===== src/rtl/aes_enc_fsm_controller.sv =====
// Iterative AES-128 encryption controller: sequences key load, rounds 1..10 and a DONE pulse.
// Optional sticky busy-request detection is built when AES_ENC_OVERRUN_DETECT_EN is defined.
module aes_enc_fsm_controller (
    input  logic         clk,
    input  logic         rst_n,
    input  logic         vaild_in,
    input  logic [127:0] key_in,
    input  logic [127:0] KeyExp_RoundKey,
    output logic         vaild_out,
    output logic         busy,
    output logic [3:0]   round_count_to_keyExp,
    output logic [127:0] KeyOut_KeyExpLoad,
    output logic [127:0] RoundKey_to_Encryptor,
    output logic [1:0]   KeyExp_control,
    output logic         Encryptor_en,
    output logic [1:0]   Encryptor_control,
    output logic         overrun
);

    typedef enum logic [2:0] {
        StIdle  = 3'b000,
        StLoad  = 3'b001,
        StRound = 3'b010,
        StFinal = 3'b011,
        StDone  = 3'b100
    } state_e;

    localparam logic [3:0] LastFullRound = 4'd9;
    localparam logic [3:0] LastRound     = 4'd10;

    localparam logic [1:0] KeyHold   = 2'b00;
    localparam logic [1:0] KeyLoad   = 2'b01;
    localparam logic [1:0] KeyExpand = 2'b10;

    localparam logic [1:0] EncHold    = 2'b00;
    localparam logic [1:0] EncInitial = 2'b01;
    localparam logic [1:0] EncFull    = 2'b10;
    localparam logic [1:0] EncFinal   = 2'b11;

    state_e         state_q, state_d;
    logic [3:0]     round_q, round_d;
    logic [127:0]   key_q, key_d;

    always_ff @(posedge clk or negedge rst_n) begin
        if (!rst_n) begin
            state_q <= StIdle;
            round_q <= 4'd0;
            key_q   <= '0;
        end else begin
            state_q <= state_d;
            round_q <= round_d;
            key_q   <= key_d;
        end
    end

    always_comb begin
        state_d = state_q;
        round_d = round_q;
        key_d   = key_q;
        case (state_q)
            StIdle: begin
                if (vaild_in) begin
                    key_d   = key_in;
                    round_d = 4'd0;
                    state_d = StLoad;
                end
            end
            StLoad: begin
                round_d = 4'd1;
                state_d = StRound;
            end
            StRound: begin
                // Saturate at the last full round so the counter can never run past 10.
                if (round_q >= LastFullRound) begin
                    round_d = LastRound;
                    state_d = StFinal;
                end else begin
                    round_d = round_q + 4'd1;
                end
            end
            StFinal: begin
                round_d = LastRound;
                state_d = StDone;
            end
            StDone: begin
                round_d = 4'd0;
                if (vaild_in) begin
                    key_d   = key_in;
                    state_d = StLoad;
                end else begin
                    state_d = StIdle;
                end
            end
            default: begin
                round_d = 4'd0;
                state_d = StIdle;
            end
        endcase
    end

    always_comb begin
        vaild_out             = 1'b0;
        busy                  = 1'b0;
        round_count_to_keyExp = 4'd0;
        RoundKey_to_Encryptor = '0;
        KeyExp_control        = KeyHold;
        Encryptor_en          = 1'b0;
        Encryptor_control     = EncHold;
        case (state_q)
            StLoad: begin
                busy                  = 1'b1;
                round_count_to_keyExp = 4'd0;
                RoundKey_to_Encryptor = key_q;
                KeyExp_control        = KeyLoad;
                Encryptor_en          = 1'b1;
                Encryptor_control     = EncInitial;
            end
            StRound: begin
                busy                  = 1'b1;
                round_count_to_keyExp = round_q;
                RoundKey_to_Encryptor = KeyExp_RoundKey;
                KeyExp_control        = KeyExpand;
                Encryptor_en          = 1'b1;
                Encryptor_control     = EncFull;
            end
            StFinal: begin
                busy                  = 1'b1;
                round_count_to_keyExp = round_q;
                RoundKey_to_Encryptor = KeyExp_RoundKey;
                KeyExp_control        = KeyExpand;
                Encryptor_en          = 1'b1;
                Encryptor_control     = EncFinal;
            end
            StDone: begin
                vaild_out             = 1'b1;
                round_count_to_keyExp = round_q;
            end
            default: begin
                vaild_out = 1'b0;
            end
        endcase
    end

    assign KeyOut_KeyExpLoad = key_q;

`ifdef AES_ENC_OVERRUN_DETECT_EN
    logic overrun_q;

    // A request while busy is dropped; remember that it happened until reset.
    always_ff @(posedge clk or negedge rst_n) begin
        if (!rst_n) begin
            overrun_q <= 1'b0;
        end else if (vaild_in && (state_q == StLoad || state_q == StRound ||
                                  state_q == StFinal)) begin
            overrun_q <= 1'b1;
        end
    end

    assign overrun = overrun_q;
`else
    assign overrun = 1'b0;
`endif

endmodule


===== config.mk =====
export PLATFORM = asap7
export DESIGN_NAME = aes_enc_fsm_controller
export DESIGN_NICKNAME = d
export VERILOG_FILES = /design/src/rtl/aes_enc_fsm_controller.sv
export SDC_FILE = /design/constraint.sdc
export NUM_CORES = 1
export LEC_CHECK = 0
export ABC_AREA = 1
export BUFFER_PORTS_ARGS = -buffer_cell BUFx2_ASAP7_75t_R
export CORE_AREA = 0.8 0.8 17.2 17.4
export CORNER = WC
export CTS_CLUSTER_DIAMETER = 5
export DETAILED_ROUTE_END_ITERATION = 8
export DIE_AREA = 0 0 18 18.2
export PLACE_DENSITY_LB_ADDON = 0.25
export SYNTH_ARGS = -nofsm -noshare
export SYNTH_HDL_FRONTEND = slang
export SYNTH_SLANG_ARGS = --single-unit
export TNS_END_PERCENT = 1

===== constraint.sdc =====
# times in ps, capacitances in fF
create_clock -name clk -period 970 [get_ports clk]
set_input_delay 48.5 -clock clk [delete_from_list [all_inputs] [get_ports clk]]
set_output_delay 48.5 -clock clk [all_outputs]
set_load 3 [all_outputs]

Yosys cells after proc, flatten, opt, wreduce, memory -nomap -nowiden

Index checks and enable logic that the tools add are counted.

Register bits after elaboration: 135
Word-level logic and storage cells: 31
Output and inout port bits: 268
Input port bits: 259

Equal/unequal tests: 6
$add $sub $neg: 1
Multiplexer cells: 13
Reduce and logical (&&, ||, !) cells: 7
Magnitude comparators: 1

Operator list:

| cell                                                                   | number |
|---|---|
| 128-bit one-hot mux with 2 select lines                                | 1 |
| 4-bit one-hot mux with 4 select lines                                  | 1 |
| 3-bit one-hot mux with 5 select lines                                  | 1 |
| 4-bit 2-to-1 mux                                                       | 3 |
| 3-bit by 2-bit equality test with 1-bit output (second input constant) | 2 |
| 3-bit 2-to-1 mux                                                       | 2 |
| 2-bit one-hot mux with 3 select lines                                  | 1 |
| 3-bit OR reduction                                                     | 2 |
| 4-bit by 1-bit adder with 4-bit output (second input constant)         | 1 |
| 4-bit >= comparator (second input constant)                            | 1 |
| 2-bit inequality test (second input constant)                          | 2 |
| 2-bit one-hot mux with 2 select lines                                  | 1 |
| 2-bit AND reduction                                                    | 2 |
| 2-bit OR reduction                                                     | 2 |
| 3-bit by 1-bit equality test with 1-bit output (second input constant) | 1 |
| 3-bit equality test (second input constant)                            | 1 |
| 3-bit zero test                                                        | 1 |
| 1-bit 2-to-1 mux                                                       | 3 |

Longest topological paths before layout

Word-level depth: 3
Depth in mapped cells: 6
Mapped depth without buffers: 5

Least setup slack after synthesis

OpenSTA, ideal clock, no wires.

Path kind: register to output
From: register state_q[2]
To: output RoundKey_to_Encryptor[108]
Buffers on the path: 3
Arrival: 331.9 ps
Slack: 589.6 ps
Required time: 921.5 ps
Stages on the path, launching flop included: 7
Cells stage by stage: DFFASRHQNx1 -> INVx3 -> NOR2x2 -> BUFx3 -> BUFx4f -> AO32x1 -> BUFx3

Word-level cells in the longest chain between the ends: 3
Elaborated cells between the ends (all ways): 5
Classes of those cells: eq/ne (3); mux (1); reduce/logical (1)

Ends and longest elaborated chain:

| what                                           | line | source |
|---|---|---|
| start: declaration                             | 40   | `state_e state_q, state_d;` |
| start signal: assignment                       | 46   | `state_q <= StIdle;` |
| start signal: assignment                       | 50   | `state_q <= state_d;` |
| 3-bit by 2-bit equality test with 1-bit output | 109  | `case (state_q)` |
| 2-bit OR reduction (no source line)            | -    |  |
| 128-bit one-hot mux with 2 select lines *      | 109  |  |
| end: declaration                               | 13   | `output logic [127:0] RoundKey_to_Encryptor,` |

Mark *: on every way between the ends. The rest lies on a longest branch, timed or not.

Final worst setup path

From: register state_q[0]
To: output RoundKey_to_Encryptor[99]

Same word-level chain as after synthesis.

==> reports/qor.txt <==
Worst Path Max Fanout = 67
Depth of the CTS H-tree = 4
Antenna-violating nets left = 0
Worst Max-Slew Pin Slew = 323 ps
Share of the synthesized area in the top cell type = 0.436
Vias per std cell = 6.43
Fin crit period = 735 ps
Clk slew on worst S/H paths = 24 ps
WL M4 = 508 µm
Post-CTS Setup Bufs = 0
Clk sink count = 135
Synth Register Bits = 135
GRT overflow = 0
Post-DP HPWL = 2450 µm
Worst r2r src = state_q[0]$_DFFE_PN0P_
CP required = 922 ps
WL/cell = 1.90 µm
Setup_tns = 0 ps
Maxcap violations = 0
Worst Setup EP = RoundKey_to_Encryptor[99]
Rows = 61
Run status = finished with violations
CP Launch Point = state_q[0]$_DFFE_PN0P_
Period utilization = 0.758
GP Congestion = 0.615
Pwr dens = 6050 nW/µm²
Share of post-route cells with drive strength above 1 = 0.505
Clock latency on the worst-skew pair = 121 ps
Die area = 328 µm²
Mapped Cells = 899
Seq/Total Area, Yosys = 0.436
Synth-to-Final Area Change = 45.9%
Library cells used by synthesis = 25
Yosys top cell by area = DFFASRHQNx1
Fmax = 1.36 GHz
Average size of a mapped cell = 0.130 µm²
Die Y-Extent = 18.2 µm
Reg2Reg Setup Slack = 412 ps
Initial core utilization = 0.435
Yosys warning total = 1
Fill cell count = 1481
Register area = 51.2 µm²
Hold WC Path Type = in -> async
Layout Nets = 1903
RSZ-0062 raised after global routing = false
Ranking of synthesized cells by area = DFFASRHQNx1, AO32x1, NOR2x1
GRT Util Overall = 0.119
Failing checks = max-slew violations
CTS tree = built
Critical path type = reg -> out
Largest net degree at the start of global routing = 130
Number of buffers created by CTS = 17
CTS root buf = BUFx4
M3 WL = 1510 µm
Core footprint = 269 µm²
First-pass GRT wire length = 5140 µm
# DRC = 0
N_diodes = 0
CTS Buffer Depth = 2
DR pass1 iterations = 4
Final wirelength = 3380 µm
Slew Limit Headroom = -0.00892
Worst reg2reg endpoint = KeyOut_KeyExpLoad[101]$_DFFE_PN0P_
Iteration-0 DRC count of the detailed router = 315
Worst Setup Start Kind = flip-flop
Clk_skew = 7.28 ps
Worst VDD drop = 3.41 mV
CP Capture Type = output port
Number of global-route vias before repair = 11000
Vias = 11400
Fin. Hold Viols = 0
# setup viols final = 0
Static leakage = 1710 nW
Max Slew Vio Count = 15
Worst reg2reg path depth = 4
Final core occ = 0.635
I/O pin count = 527
Die W = 18 µm
Wl on M2 = 1090 µm
Multi-input gate area = 41.3 µm²
I/O Buffers = 525
Mapped Area = 117 µm²
CP arrival = 687 ps
Hold_buf cts = 260
==> layout by cell type (no fill, tap or decap), drive strengths merged, types with 2 or more instances in the layout <==
cell,netlist,layout
INV,138,149
AO32,128,128
AND2,3,3
TIEHI,1,135
NOR2,140,140
AND3,3,3
OAI21,3,3
AO21,130,130
NAND2,6,6
OAI22,2,2
DFFASRHQN,135,135
BUF,203,814
AOI21,2,2
==> routing by layer <==
metal | GRT usage | vias to the layer above | part of all wire
M2 | 0.259 | 5740 | 0.32
M4 | 0.0542 | 337 | 0.15
M5 | 0.0495 | 0 | 0.080
M3 | 0.228 | 1109 | 0.45
M7 | 0 | - | 0
M6 | 0 | 0 | 0
M1 | - | 4246 | -
==> cell type report <==
type,count,area share
repair buffers,795,0.341
well taps,122,0.0208
tie cells,136,0.0348
inverters,138,0.0355
clock inverters,11,0.00546
multi-input cells,421,0.242
clock buffers,19,0.0213
flip-flops and latches,135,0.299
==> power breakdown <==
group	total (W)	leakage, nW	internal (W)	switching [W]
clock	0.000118	89.6	0.0000652	0.0000527
sequential	0.000270	313	0.000220	0.0000497
combinational	0.000646	1310	0.000274	0.000370
total	0.00103	1710	0.000560	0.000473
==> flip-flops by register name, indices dropped and copies added, names as in the netlist <==
| signal | cells |
|---|---|
| state_q | 3 |
| KeyOut_KeyExpLoad | 128 |
| round_q | 4 |
==> critical path, stage by stage, from the launching register on <==
cell and delay, ps:
DFFASRHQNx1 142, NOR2x2 140, BUFx3 139, AO32x1 70
BUFx2 41
==> cells in the mapped netlist, drive strengths merged <==
master and number:
NAND2 6, OR2 1, NOR2 140, AO21 130
OAI21 3, BUF 203, TIELO 1, OAI22 2
XOR2 1, NAND3 1, AND3 3, AO32 128
AND2 3, INV 138, DFFASRHQN 135, AOI21 2
TIEHI 1, AOI211 1
==> kinds of logic (layout without fill, tap and decap cells) <==
| group | count (synthesis) | in the layout | synth area share |
|---|---|---|---|
| DFF | 135 | 135 | 0.436 |
| AOI/OAI and AO/OA | 266 | 266 | 0.233 |
| xor gates and xnor gates | 1 | 1 | 0.00137 |
| other | 2 | 136 | 0.000746 |
| and+or+nand+nor | 154 | 154 | 0.118 |
| buffers and inverters | 341 | 963 | 0.210 |
==> worst min-delay path by stage <==
stage / from / end / cells after the start
final: rst_n / KeyOut_KeyExpLoad[100]$_DFFE_PN0P_ / 4
after global routing: key_in[3] / KeyOut_KeyExpLoad[3]$_DFFE_PN0P_ / 4
after global placement: key_in[110] / KeyOut_KeyExpLoad[110]$_DFFE_PN0P_ / 2
after floorplan: rst_n / KeyOut_KeyExpLoad[0]$_DFFE_PN0P_ / 0
after CTS: key_in[104] / KeyOut_KeyExpLoad[104]$_DFFE_PN0P_ / 4
after detailed placement: key_in[114] / KeyOut_KeyExpLoad[114]$_DFFE_PN0P_ / 2
==> per-stage QoR <==
stage	hold slack, ps	instances	total power [W]	instance area (µm²)	worst slack, ps
finish	2.73	1777	0.00103	171	235
global route	0.146	1777	0.00107	171	215
CTS	2.99	1774	0.00103	171	250
detailed placement	84.9	1484	0.000896	147	385
global placement	84.5	1484	0.000892	147	392
floorplan	20.3	1033	0.000814	123	590
No activity file was read; power rests on OpenSTA's default activity.
